**config.mk**
```make
export PLATFORM = ihp-sg13g2
export DESIGN_NAME = game_tick_scheduler
export DESIGN_NICKNAME = d
export VERILOG_FILES = /design/src/rtl/sched_pkg.sv /design/src/rtl/tick_prescaler.sv /design/src/rtl/game_tick_scheduler.sv
export SDC_FILE = /design/constraint.sdc
export NUM_CORES = 1
export LEC_CHECK = 0
export BUFFER_PORTS_ARGS = -buffer_cell sg13g2_buf_4
export CORE_MARGIN = 20
export CORE_UTILIZATION = 55
export CTS_CLUSTER_DIAMETER = 60
export DETAILED_ROUTE_END_ITERATION = 8
export GPL_TIMING_DRIVEN = 0
export PLACE_DENSITY = 0.76
export SLEW_MARGIN = 20
export SYNTH_ARGS = -nofsm -noshare
export SYNTH_HDL_FRONTEND = slang
export SYNTH_SLANG_ARGS = --single-unit
export TNS_END_PERCENT = 20
```
**constraint.sdc**
```tcl
create_clock -name clk_base -period 1.6 [get_ports clk_base]
set_input_delay 0.16 -clock clk_base [delete_from_list [all_inputs] [get_ports clk_base]]
set_output_delay 0.16 -clock clk_base [all_outputs]
set_load 0.02 [all_outputs]
```
**src/rtl/sched_pkg.sv**
```systemverilog
// Shared types and the clamped mole-period function for the game tick scheduler.
package sched_pkg;

    localparam int unsigned LEVEL_W = 3;

    typedef enum logic [1:0] {
        ST_IDLE  = 2'd0,
        ST_RUN   = 2'd1,
        ST_PAUSE = 2'd2
    } sched_state_t;

    // The reduction is range-checked before subtracting, so the unsigned math never wraps.
    function automatic int unsigned mole_period(
        input logic [LEVEL_W-1:0] level,
        input int unsigned        max_ms,
        input int unsigned        step_ms,
        input int unsigned        min_ms
    );
        int unsigned red;
        red = 32'(level) * step_ms;
        if (red >= max_ms || (max_ms - red) < min_ms)
            return min_ms;
        return max_ms - red;
    endfunction

endpackage

```
**src/rtl/tick_prescaler.sv**
```systemverilog
// Wrapping counter with a runtime limit; tick flags the enabled cycle that completes a period.
module tick_prescaler #(
    parameter int unsigned DIV = 10
) (
    input  logic                       clk_base,
    input  logic                       rst,
    input  logic                       en,
    input  logic                       clr,
    input  logic [$clog2(DIV+1)-1:0]   lim,
    output logic                       tick
);

    localparam int unsigned W   = $clog2(DIV + 1);
    localparam logic [W-1:0] ONE = W'(1);

    logic [W-1:0] cnt;

    // Terminal count is combinational so it can enable a cascaded counter on the same edge.
    assign tick = en && (cnt == lim - ONE);

    always_ff @(posedge clk_base) begin
        if (rst || clr)
            cnt <= '0;
        else if (tick)
            cnt <= '0;
        else if (en)
            cnt <= cnt + ONE;
    end

endmodule

```
**src/rtl/game_tick_scheduler.sv**
```systemverilog
// Game timebase: 1 ms strobe and level-dependent mole strobe with run/pause control
// and a valid/ready level-change port applied only at mole boundaries.
module game_tick_scheduler
    import sched_pkg::*;
#(
    parameter int unsigned BASE_FREQ    = 30_000_000,
    parameter int unsigned TICK_HZ      = 1_000,
    parameter int unsigned MOLE_MS_MAX  = 1_000,
    parameter int unsigned MOLE_MS_STEP = 100,
    parameter int unsigned MOLE_MS_MIN  = 100
) (
    input  logic               clk_base,
    input  logic               rst,
    input  logic               run,
    input  logic               pause,
    input  logic               cfg_valid,
    input  logic [LEVEL_W-1:0] cfg_level,
    output logic               cfg_ready,
    output logic               ms_tick,
    output logic               mole_tick,
    output logic [LEVEL_W-1:0] active_level,
    output logic [1:0]         state
);

    localparam int unsigned PRESCALE = BASE_FREQ / TICK_HZ;
    localparam int unsigned PW       = $clog2(PRESCALE + 1);
    localparam int unsigned MW       = $clog2(MOLE_MS_MAX + 1);

    sched_state_t        st, st_next;
    logic                pending, pending_next;
    logic [LEVEL_W-1:0]  pending_level;
    logic                accept, counting, clr;
    logic                ms_wrap, mole_wrap;
    logic [MW-1:0]       period;

    assign accept   = cfg_valid && cfg_ready;
    assign counting = run && (st == ST_RUN);
    assign clr      = !run || (st == ST_IDLE);
    assign period   = MW'(mole_period(active_level, MOLE_MS_MAX, MOLE_MS_STEP, MOLE_MS_MIN));
    assign state    = st;

    tick_prescaler #(.DIV(PRESCALE)) u_ms (
        .clk_base (clk_base),
        .rst      (rst),
        .en       (counting),
        .clr      (clr),
        .lim      (PW'(PRESCALE)),
        .tick     (ms_wrap)
    );

    tick_prescaler #(.DIV(MOLE_MS_MAX)) u_mole (
        .clk_base (clk_base),
        .rst      (rst),
        .en       (ms_wrap),
        .clr      (clr),
        .lim      (period),
        .tick     (mole_wrap)
    );

    always_comb begin
        // NOTE: every output gets a default first so no path can infer a latch.
        st_next      = st;
        pending_next = pending;
        if (!run) begin
            st_next = ST_IDLE;
        end else begin
            case (st)
                ST_IDLE:  st_next = ST_RUN;
                ST_RUN:   if (pause)  st_next = ST_PAUSE;
                ST_PAUSE: if (!pause) st_next = ST_RUN;
                default:  st_next = ST_IDLE;
            endcase
        end

        // Stopping discards the request; a request on a mole edge waits for the next one.
        if (!run || st == ST_IDLE) begin
            pending_next = 1'b0;
        end else begin
            if (mole_wrap) pending_next = 1'b0;
            if (accept)    pending_next = 1'b1;
        end
    end

    // NOTE: sequential state uses non-blocking assignments so all registers update together.
    always_ff @(posedge clk_base) begin
        if (rst) begin
            st            <= ST_IDLE;
            pending       <= 1'b0;
            pending_level <= '0;
            active_level  <= '0;
            cfg_ready     <= 1'b1;
            ms_tick       <= 1'b0;
            mole_tick     <= 1'b0;
        end else begin
            st        <= st_next;
            pending   <= pending_next;
            cfg_ready <= (st_next == ST_IDLE) || !pending_next;
            ms_tick   <= ms_wrap;
            mole_tick <= mole_wrap;

            if (accept && st == ST_IDLE)
                active_level <= cfg_level;
            else if (mole_wrap && pending)
                active_level <= pending_level;

            if (accept && st != ST_IDLE)
                pending_level <= cfg_level;
        end
    end

endmodule

```
==> results of run 1 <==
[synth_stat cells]
library cell	instances	area (µm²)
xnor2_1	15	218
a21o_1	2	25.4
o21ai_1	12	109
a22oi_1	3	32.5
a21oi_1	7	63.5
and2_1	17	154
or2_1	3	27.2
inv_1	6	32.7
dfrbpq_1	37	1810
nand3b_1	3	38.1
nor2_1	26	189
nor4_1	3	32.7
nor4_2	1	21.8
buf_4	1	14.5
or4_1	1	14.5
nor3_1	5	45.4
tiehi	1	7.26
a21oi_2	1	14.5
a221oi_1	4	58.1
nand2_1	20	145
nand4_1	8	87.1
buf_2	4	36.3
nand3_1	14	127
xor2_1	15	218
nor2b_1	8	72.6
or3_1	3	38.1
and3_1	3	38.1
buf_1	1	7.26
nand2b_1	5	45.4
[state kept, by name (all words and copies together), names as in the netlist]
name and cells:
cfg_ready 1, active_level 3, state 2, mole_tick 1, pending_level 3, ms_tick 1
pending 1, u_ms.cnt 15, u_mole.cnt 10
[layer usage]
layer	track usage	part of all wire	vias to the layer above
Metal1	-	-	926
Metal2	0.152	0.58	715
Metal3	0.0834	0.40	22
Metal4	0	0.024	0
Metal5	0	0	-
[metrics by stage]
step	hold slack [ns]	setup TNS (ns)	setup slack (ns)	instance area (µm²)	instances
after floorplan	0.213	0	0.177	3990	265
after global placement	0.294	0	0.0567	4200	280
after detailed placement	0.300	-0.0879	-0.0376	4240	285
after CTS	0.0654	0	0.0175	4400	297
after global routing	0.0525	-0.107	-0.0503	4540	308
final	0.0788	0	0.0750	4540	308
[power groups by stage]
stage	sequential, mW	combinational, mW	clock (mW)
final	1.26	0.108	0.421
after global routing	1.26	0.120	0.478
after CTS	1.26	0.0953	0.441
after detailed placement	1.28	0.0939	0
after global placement	1.28	0.0905	0
after floorplan	1.28	0.0574	0
[cells in the final DEF (no fill, tap or decap)]
| cell type | netlist | routed |
|---|---|---|
| a221oi_1 | 4 | 4 |
| nand3_1 | 14 | 14 |
| a21o_1 | 2 | 2 |
| or4_1 | 1 | 1 |
| nand4_1 | 8 | 8 |
| buf_4 | 1 | 26 |
| tiehi | 1 | 37 |
| nor3_2 | 0 | 2 |
| nor3_1 | 5 | 3 |
| or3_1 | 3 | 3 |
| xor2_1 | 15 | 15 |
| buf_2 | 4 | 7 |
| nand3b_1 | 3 | 3 |
| or2_1 | 3 | 3 |
| a22oi_1 | 3 | 3 |
| nor2b_2 | 0 | 1 |
| a21oi_2 | 1 | 2 |
| inv_1 | 6 | 9 |
| nor4_1 | 3 | 3 |
| nor2_1 | 26 | 26 |
| dfrbpq_2 | 0 | 2 |
| nand2_1 | 20 | 20 |
| nand2b_1 | 5 | 5 |
| nor4_2 | 1 | 1 |
| dfrbpq_1 | 37 | 35 |
| and2_1 | 17 | 17 |
| buf_8 | 0 | 2 |
| nor2b_1 | 8 | 7 |
| a21oi_1 | 7 | 6 |
| xnor2_1 | 15 | 15 |
| and3_1 | 3 | 3 |
| o21ai_1 | 12 | 12 |
| buf_1 | 1 | 11 |
[what timing repair did]
action / 4_1_cts / 5_1_grt
setup buffers: 0 / 11
pin swaps: 1 / 5
hold buffers: 0 / 0
setup endpoints to repair: 10 / 19
resized for setup: 3 / 13
[final cells by class]
type / count / area share
clock buffers: 9 / 0.0288
inverters: 6 / 0.00719
flip-flops and latches: 37 / 0.400
tie cells: 37 / 0.0592
multi-input cells: 179 / 0.405
plain buffers: 6 / 0.0128
repair buffers: 31 / 0.0835
clock inverters: 3 / 0.00360
[how the worst max path moves through the flow]
stage / end / depth (start not counted)
floorplan: u_mole.cnt[9] / 7
global placement: u_mole.cnt[1] / 7
detailed placement: active_level[1] / 9
CTS: active_level[1] / 9
global route: active_level[1] / 9
finish: active_level[2] / 9
[kinds of logic (layout without fill, tap and decap cells)]
logic type / Yosys count / count (layout) / synth area share
flip-flops: 37 / 37 / 0.487
other: 1 / 37 / 0.00195
AND/OR/NAND/NOR: 120 / 120 / 0.289
buffers and inverters: 12 / 55 / 0.0244
XOR/XNOR: 30 / 30 / 0.117
AO/OA/AOI/OAI: 29 / 29 / 0.0813
[worst max-delay path, cell delays in order, from the launching register on]
cell      delay, ns
dfrbpq_1       0.19
buf_2          0.09
buf_4          0.09
nor3_2         0.11
a22oi_1        0.07
nand2b_1       0.10
a221oi_1       0.17
buf_2          0.15
nand4_1        0.21
a221oi_1       0.20
==> results.py, run 1 <==
metrics = {
    "outcome": {
        "run_status": "complete, no violations",
    },
    "routing": {
        "wl_metal3_um": 2290,
        "routed_wl_um": 5740,
        "wl_per_cell_um": 18.6,
        "ant_nets": 0,
        "via_per_inst": 5.40,
        "vias": 1663,
        "drtIter0Drc": 55,
        "drtPass1Iterations": 4,
        "wl_metal2_um": 3320,
        "drc": 0,
        "wl_metal4_um": 138,
    },
    "cts": {
        "cts_tree": "done",
        "h-tree-depth": 3,
        "cts_made_buffers": 9,
        "clock-sinks": 37,
        "clk_pin_slew_ns": 0.04,
        "clockBufferDepth": 2,
        "clk_latency_ns": 0.22,
        "ctsRootBufferMaster": "buf_4",
    },
    "pwr": {
        "power_density_nw_per_um2": 395,
        "swShare": 0.152,
        "seqPwrFrac": 0.705,
        "clkPwrFrac": 0.235,
        "total_power_mw": 1.79,
        "power.switching_mw": 0.272,
        "comb_power_share": 0.060,
        "irDropWorstVdd_v": 0.00229,
        "p_int_mw": 1.52,
        "p_leak_nw": 143,
    },
    "cells_and_area": {
        "drive_gt1_frac": 0.140,
        "seq_area_um2": 1820,
        "antennaDiodeCount": 0,
        "multi_input_area_um2": 1840,
        "nets": 315,
        "syn_to_final_growth_pct": 21.9,
        "fin_util": 0.697,
        "fill_cells": 323,
    },
    "grt": {
        "grt_usage": 0.0568,
        "grt_max_degree": 9,
        "antenna_found_initial": 0,
        "grt_pass1_vias": 1664,
        "grt_overflow": 0,
        "grt_pass1_wl_um": 9320,
    },
    "floorplanning": {
        "initial_core_util": 0.572,
        "taps": 0,
        "rows": 21,
        "io_pins": 16,
        "die-area_um2": 15000,
        "die_y_um": 122,
        "die_w_um": 122,
        "core_area_um2": 6520,
    },
    "worst_hold_path": {
        "holdPathStages": 2,
        "hp-start": "rst",
        "hp-class": "in2reg",
        "holdPathEnd": "pending_level[1]",
    },
    "placed_design": {
        "port_buffers": 15,
        "place.gp.congestion": 0.453,
        "dpl.hpwl_um": 4150,
    },
    "critical_path": {
        "critPathCaptureType": "flop",
        "start_kind": "flop",
        "r2r-start": "active_level[2]",
        "reg2reg_slack_ns": 0.07,
        "setup.worst_path.class": "reg2reg",
        "crit_path_max_fanout": 8,
        "cp.required_ns": 1.68,
        "regToRegEndpoint": "active_level[2]",
        "r2r_cells": 9,
        "critPathArrivalTime_ns": 1.60,
        "startpoint": "active_level[2]",
    },
    "sta": {
        "rsz0062_at_grt": "yes",
        "worst_pin_slew_ns": 0.286,
        "maxSlewViolCount": 0,
        "max_freq_ghz": 0.656,
        "drv_fanout": 0,
        "period_needed_ns": 1.53,
        "fin_crit_sh": 0.953,
        "hold_viol": 0,
        "setup_violations": 0,
        "skew_ns": 0.00377,
        "slew_headroom": 0.886,
    },
    "synth": {
        "synthCells": 229,
        "syn_area_um2": 3720,
        "ys_ff_latch": 37,
        "syn_avg_cell_area_um2": 16.3,
        "ys_seq_area_frac": 0.487,
        "yosysWarningCount": 1,
        "yosysUniqueCellTypes": 29,
    },
    "flow_run": {
        "max_cap_viol_count": 0,
    },
}
(Power assumes the default switching activity.)
==> run 2, diff against run 1 <==
--- a/config.mk
+++ b/config.mk
@@ -7,11 +7,11 @@
 export LEC_CHECK = 0
 export BUFFER_PORTS_ARGS = -buffer_cell sg13g2_buf_4
 export CORE_MARGIN = 20
-export CORE_UTILIZATION = 55
+export CORE_UTILIZATION = 45
 export CTS_CLUSTER_DIAMETER = 60
 export DETAILED_ROUTE_END_ITERATION = 8
 export GPL_TIMING_DRIVEN = 0
-export PLACE_DENSITY = 0.76
+export MAX_ROUTING_LAYER = Metal4
 export SLEW_MARGIN = 20
 export SYNTH_ARGS = -nofsm -noshare
 export SYNTH_HDL_FRONTEND = slang
==> run 2 against run 1 <==
  * Sequential share of layout area grew 0.59 points
  * Clock skew increased by 0.0028 ns
  * First-iteration DRC count rose by 29%
  * Critical path type unchanged
==> results.py, run 2 (synthesis results as in run 1) <==
metrics = {
    "placed_design": {
        "place.gp.congestion": 0.555,
        "dpl.hpwl_um": 4320,
        "port_buffers": 15,
        "place_area_um2": 4240,
    },
    "critical_path": {
        "critPathArrivalTime_ns": 1.61,
        "worst_path_largest_cell_delay_ns": 0.21,
        "setup.worst_path.class": "reg2reg",
        "crit_top_cell": "buf_2",
        "critical_path.top_delay_family": "compound AO/OA/AOI/OAI gates",
        "crit_path_max_fanout": 8,
        "cp_cell_sequence": "buf_2, buf_2, nor3_2, a22oi_1, nand2b_1, a221oi_1, buf_2, nand4_1, a221oi_1",
        "critPathCaptureType": "flop",
        "slowest_stage": "a221oi_1",
        "cp.required_ns": 1.68,
        "critPathBufInv": 3,
        "start_kind": "flop",
    },
    "pwr": {
        "irDropWorstVdd_v": 0.00270,
        "power_density_nw_per_um2": 403,
        "p_leak_nw": 230,
        "total_power_mw": 1.80,
    },
    "sta": {
        "rsz0062_at_grt": "yes",
        "worst_pin_slew_ns": 0.344,
        "hold_viol": 0,
        "period_needed_ns": 1.53,
        "fin_tns_setup_ns": 0,
        "skew_ns": 0.00658,
        "maxSlewViolCount": 0,
        "hold_slack_ns": 0.0794,
        "drv_fanout": 0,
        "setup_violations": 0,
        "slew_headroom": 0.863,
        "max_freq_ghz": 0.652,
        "fin_crit_sh": 0.959,
    },
    "cells_and_area": {
        "top_regs": "u_ms.cnt (15), u_mole.cnt (10)",
        "design_area_um2": 4470,
        "fill_cells": 450,
        "regMostFlops": "u_ms.cnt",
        "layout_common_cells": "37 x tiehi, 36 x dfrbpq_1, 27 x buf_4",
        "antennaDiodeCount": 0,
        "nets": 311,
        "largest_reg_flops": 15,
        "fin_util": 0.567,
        "syn_to_final_growth_pct": 20.0,
        "layout_commonest_cell": "tiehi",
        "drive_gt1_frac": 0.122,
    },
    "routing": {
        "drc": 0,
        "via_per_inst": 5.41,
        "drtPass1Iterations": 4,
        "wl_metal2_um": 3320,
        "wl_metal3_um": 2460,
        "vias": 1645,
        "drtIter0Drc": 71,
        "routed_wl_um": 5860,
        "ant_nets": 0,
        "wl_metal4_um": 82,
        "wl_per_cell_um": 19.3,
    },
    "cts": {
        "cts_made_buffers": 9,
        "cts_hold_buf": 0,
        "h-tree-depth": 3,
        "cts_tree": "done",
        "ctsRootBufferMaster": "buf_4",
        "clock-sinks": 37,
        "clk_latency_ns": 0.23,
        "clk_pin_slew_ns": 0.04,
        "clockBufferDepth": 2,
    },
    "outcome": {
        "run_status": "complete, no violations",
    },
    "floorplanning": {
        "taps": 0,
        "core_area_um2": 7890,
        "initial_core_util": 0.472,
        "die_w_um": 131,
        "io_pins": 16,
        "die-area_um2": 17200,
        "die_y_um": 131,
        "rows": 23,
    },
    "grt": {
        "grt_overflow": 0,
        "grt_pass1_vias": 1692,
        "grt_pass1_wl_um": 9610,
        "grt_usage": 0.0678,
        "antenna_found_initial": 0,
        "grt_max_degree": 9,
    },
    "flow_run": {
        "max_cap_viol_count": 0,
    },
    "worst_hold_path": {
        "hp-class": "in2reg",
    },
}
==> run 2: cell count changes in the layout (fill, tap and decap cells not counted), sizes merged <==
cell / change
buf: -4
==> run 2: metrics by stage <==
step / setup WS, ns / cells
floorplan: 0.177 / 265
detailed placement: -0.0771 / 285
global route: -0.0582 / 304
global placement: 0.0323 / 280
finish: 0.0662 / 304
CTS: -0.0162 / 298
==> run 2: final timing paths <==
kind                                       from               end  slack [ns]  cells past startpoint
worst max register to register  active_level[2]   active_level[0]        0.07                      9
worst min-delay path                        rst  pending_level[2]        0.08                      2
worst max-delay path            active_level[2]   active_level[0]        0.07                      9
worst min register to register          pending           pending        0.31                      2
==> run 2: cell type report <==
class	count	area, µm²	area share
Inverter	6	32.7	0.00731
Tie cell	37	269	0.0601
Sequential cell	37	1810	0.406
Clock inverter	3	16.3	0.00365
Timing Repair Buffer	27	321	0.0719
Multi-Input combinational cell	179	1830	0.409
Buffer	6	58.1	0.0130
Clock buffer	9	131	0.0292
==> run 2: worst register-to-register path: cells and delay by family (launching register included) <==
family          cells  stage delay, ns
compound gates      3            0.44
flops               1            0.19
buf+inv             3            0.36
simple gates        3            0.39
==> run 2: timing repair <==
| item | CTS | global route |
|---|---|---|
| endpoints found under the hold margin | 0 | 0 |
| resized for setup | 1 | 7 |
| pin swaps | 1 | 5 |
| setup buffers | 1 | 6 |
| endpoints found under the setup margin | 11 | 13 |
==> run 2: power by group <==
group          total (mW)  switching, mW  internal, mW
combinational       0.105         0.0584        0.0466
sequential           1.26        0.00565          1.26
clock               0.434          0.222         0.212
==> run 2: metal layers <==
layer	vias up	global-route usage	share of wire
Metal5	-	-	0
Metal1	918	-	-
Metal3	19	0.0760	0.42
Metal2	708	0.125	0.57
Metal4	0	0	0.014
==> run 3, diff against run 2 <==
--- a/config.mk
+++ b/config.mk
@@ -6,6 +6,7 @@
 export NUM_CORES = 1
 export LEC_CHECK = 0
 export BUFFER_PORTS_ARGS = -buffer_cell sg13g2_buf_4
+export CORE_ASPECT_RATIO = 1.25
 export CORE_MARGIN = 20
 export CORE_UTILIZATION = 45
 export CTS_CLUSTER_DIAMETER = 60
@@ -16,4 +17,4 @@
 export SYNTH_ARGS = -nofsm -noshare
 export SYNTH_HDL_FRONTEND = slang
 export SYNTH_SLANG_ARGS = --single-unit
-export TNS_END_PERCENT = 20
+export TNS_END_PERCENT = 10
==> constraint.sdc (replaced) <==
create_clock -name clk_base -period 1.65 [get_ports clk_base]
set_input_delay 0.165 -clock clk_base [delete_from_list [all_inputs] [get_ports clk_base]]
set_output_delay 0.165 -clock clk_base [all_outputs]
set_load 0.02 [all_outputs]
==> run 3 against run 2 <==
  * Utilization decreased by 1.2 points
  * Clock power decreased by 5.5%
  * Worst hold slack improved by 0.00054 ns
  * Via count decreased by 1.3%
  * Maximum frequency decreased by 1.5%
  * Sequential cell count unchanged
  * Final area decreased by 1.1%
  * Highest routed layer unchanged
  * Setup slack improved by 0.027 ns
  * Final cell count decreased by 1.6%
  * Critical path depth unchanged
==> results.py, run 3 (synthesis results as in run 1) <==
metrics = {
    "routing": {
        "drc": 0,
        "ant_nets": 0,
        "routed_wl_um": 5530,
        "vias": 1623,
        "via_per_inst": 5.43,
        "drtPass1Iterations": 4,
        "drtIter0Drc": 51,
        "wl_per_cell_um": 18.5,
    },
    "critical_path": {
        "crit_path_max_fanout": 8,
        "cp.required_ns": 1.73,
        "reg2reg_slack_ns": 0.09,
        "worst_path_largest_cell_delay_ns": 0.19,
        "cp_cell_sequence": "buf_2, buf_1, nor3_1, a22oi_1, nand2b_1, a221oi_1, buf_2, nand4_1, a221oi_1",
        "critPathCaptureType": "flop",
        "critPathArrivalTime_ns": 1.64,
        "slowest_stage": "dfrbpq_1",
        "setup.worst_path.class": "reg2reg",
        "regToRegEndpoint": "active_level[0]",
        "r2r_cells": 9,
        "r2r-start": "active_level[2]",
        "start_kind": "flop",
    },
    "cts": {
        "cts_hold_buf": 0,
        "cts_made_buffers": 9,
        "clk_latency_ns": 0.22,
        "ctsRootBufferMaster": "buf_4",
        "h-tree-depth": 3,
        "clock-sinks": 37,
        "cts_tree": "done",
        "clockBufferDepth": 2,
        "clk_pin_slew_ns": 0.04,
    },
    "cells_and_area": {
        "fill_cells": 464,
        "nets": 306,
        "antennaDiodeCount": 0,
        "layout_commonest_cell": "tiehi",
        "top_regs": "u_ms.cnt (15), u_mole.cnt (10)",
        "layout_common_cells": "37 x tiehi, 36 x dfrbpq_1, 26 x nor2_1",
        "multi_input_area_um2": 1820,
        "largest_reg_flops": 15,
        "drive_gt1_frac": 0.124,
        "syn_to_final_growth_pct": 18.6,
        "regMostFlops": "u_ms.cnt",
        "seq_area_um2": 1810,
    },
    "sta": {
        "setup_violations": 0,
        "rsz0062_at_grt": "yes",
        "worst_pin_slew_ns": 0.344,
        "maxSlewViolCount": 0,
        "skew_ns": 0.00158,
        "drv_fanout": 0,
        "max_freq_ghz": 0.642,
        "hold_viol": 0,
        "period_needed_ns": 1.56,
        "setup_slack_ns": 0.0930,
        "fin_crit_sh": 0.944,
        "slew_headroom": 0.863,
    },
    "pwr": {
        "swShare": 0.153,
        "total_power_mw": 1.73,
        "comb_power_share": 0.054,
        "clkPwrFrac": 0.237,
        "seqPwrFrac": 0.708,
        "power_density_nw_per_um2": 392,
        "irDropWorstVdd_v": 0.00245,
        "p_leak_nw": 235,
        "power.switching_mw": 0.264,
        "p_int_mw": 1.47,
    },
    "placed_design": {
        "place_ws_ns": -0.0612,
        "port_buffers": 15,
        "place.gp.congestion": 0.553,
        "dpl.hpwl_um": 4210,
    },
    "worst_hold_path": {
        "hp-start": "rst",
        "hp-class": "in2reg",
        "holdPathEnd": "pending_level[2]",
        "holdPathStages": 2,
    },
    "grt": {
        "grt_pass1_wl_um": 9480,
        "grt_overflow": 0,
        "antenna_found_initial": 0,
        "grt_pass1_vias": 1704,
        "grt_usage": 0.0697,
        "grt_max_degree": 9,
    },
    "floorplanning": {
        "rows": 26,
        "die-area_um2": 17200,
        "die_w_um": 121,
        "io_pins": 16,
        "initial_core_util": 0.467,
        "taps": 0,
        "core_area_um2": 7970,
        "die_y_um": 142,
    },
    "flow_run": {
        "max_cap_viol_count": 0,
    },
    "outcome": {
        "run_status": "complete, no violations",
    },
}
==> run 3: final cells by class <==
class,instances,area share
inverter,6,0.00739
buffer,6,0.0131
clock buffer,9,0.0296
sequential,37,0.411
multi-input combinational,179,0.413
clock inverter,3,0.00370
tie,37,0.0608
timing repair buffer,22,0.0620
==> run 3: worst max path at each step <==
stage	start	to	slack, ns	depth (start not counted)
after detailed placement	active_level[0]	active_level[0]	-0.06	9
after floorplan	state[0]	u_mole.cnt[9]	0.23	7
after global placement	state[1]	u_mole.cnt[1]	0.08	7
after CTS	state[1]	u_mole.cnt[2]	0.02	8
after global routing	active_level[2]	active_level[0]	-0.06	9
final	active_level[2]	active_level[0]	0.09	9
==> run 3: layer usage <==
| metal | vias up | routed length [µm] | GRT usage |
|---|---|---|---|
| Metal1 | 913 | - | - |
| Metal2 | 693 | 3280 | 0.141 |
| Metal3 | 17 | 2160 | 0.0683 |
| Metal4 | 0 | 99 | 0 |
| Metal5 | - | 0 | - |
==> run 3: through the flow <==
step / hold slack [ns] / std cells / cell area (µm²) / setup TNS, ns / utilization
final: 0.0800 / 299 / 4420 / 0 / 0.554
after global routing: 0.0503 / 299 / 4420 / -0.0727 / 0.554
after CTS: 0.0627 / 299 / 4400 / 0 / 0.552
after detailed placement: 0.303 / 285 / 4240 / -0.169 / 0.532
after global placement: 0.293 / 280 / 4200 / 0 / 0.527
after floorplan: 0.218 / 265 / 3990 / 0 / -
==> run 3: timing repair <==
action	CTS	global route
endpoints found under the setup margin	11	11
setup buffers	2	0
endpoints found under the hold margin	0	0
gates resized for setup	1	5
pin swaps	1	2
==> run 3: critical path, delay by kind of cell (launching register included) <==
kind	cells	cell delay, ns
compound gates	3	0.42
simple gates	3	0.44
buf+inv	3	0.36
flops	1	0.19
==> run 3: power groups by stage <==
stage          Clock [mW]  Sequential (mW)  Combinational (mW)
2_1_floorplan           0             1.24              0.0557
3_3_place_gp            0             1.24              0.0884
3_5_place_dp            0             1.24              0.0916
4_1_cts             0.434             1.22              0.0923
5_1_grt             0.474             1.22               0.105
6_report            0.410             1.23              0.0939
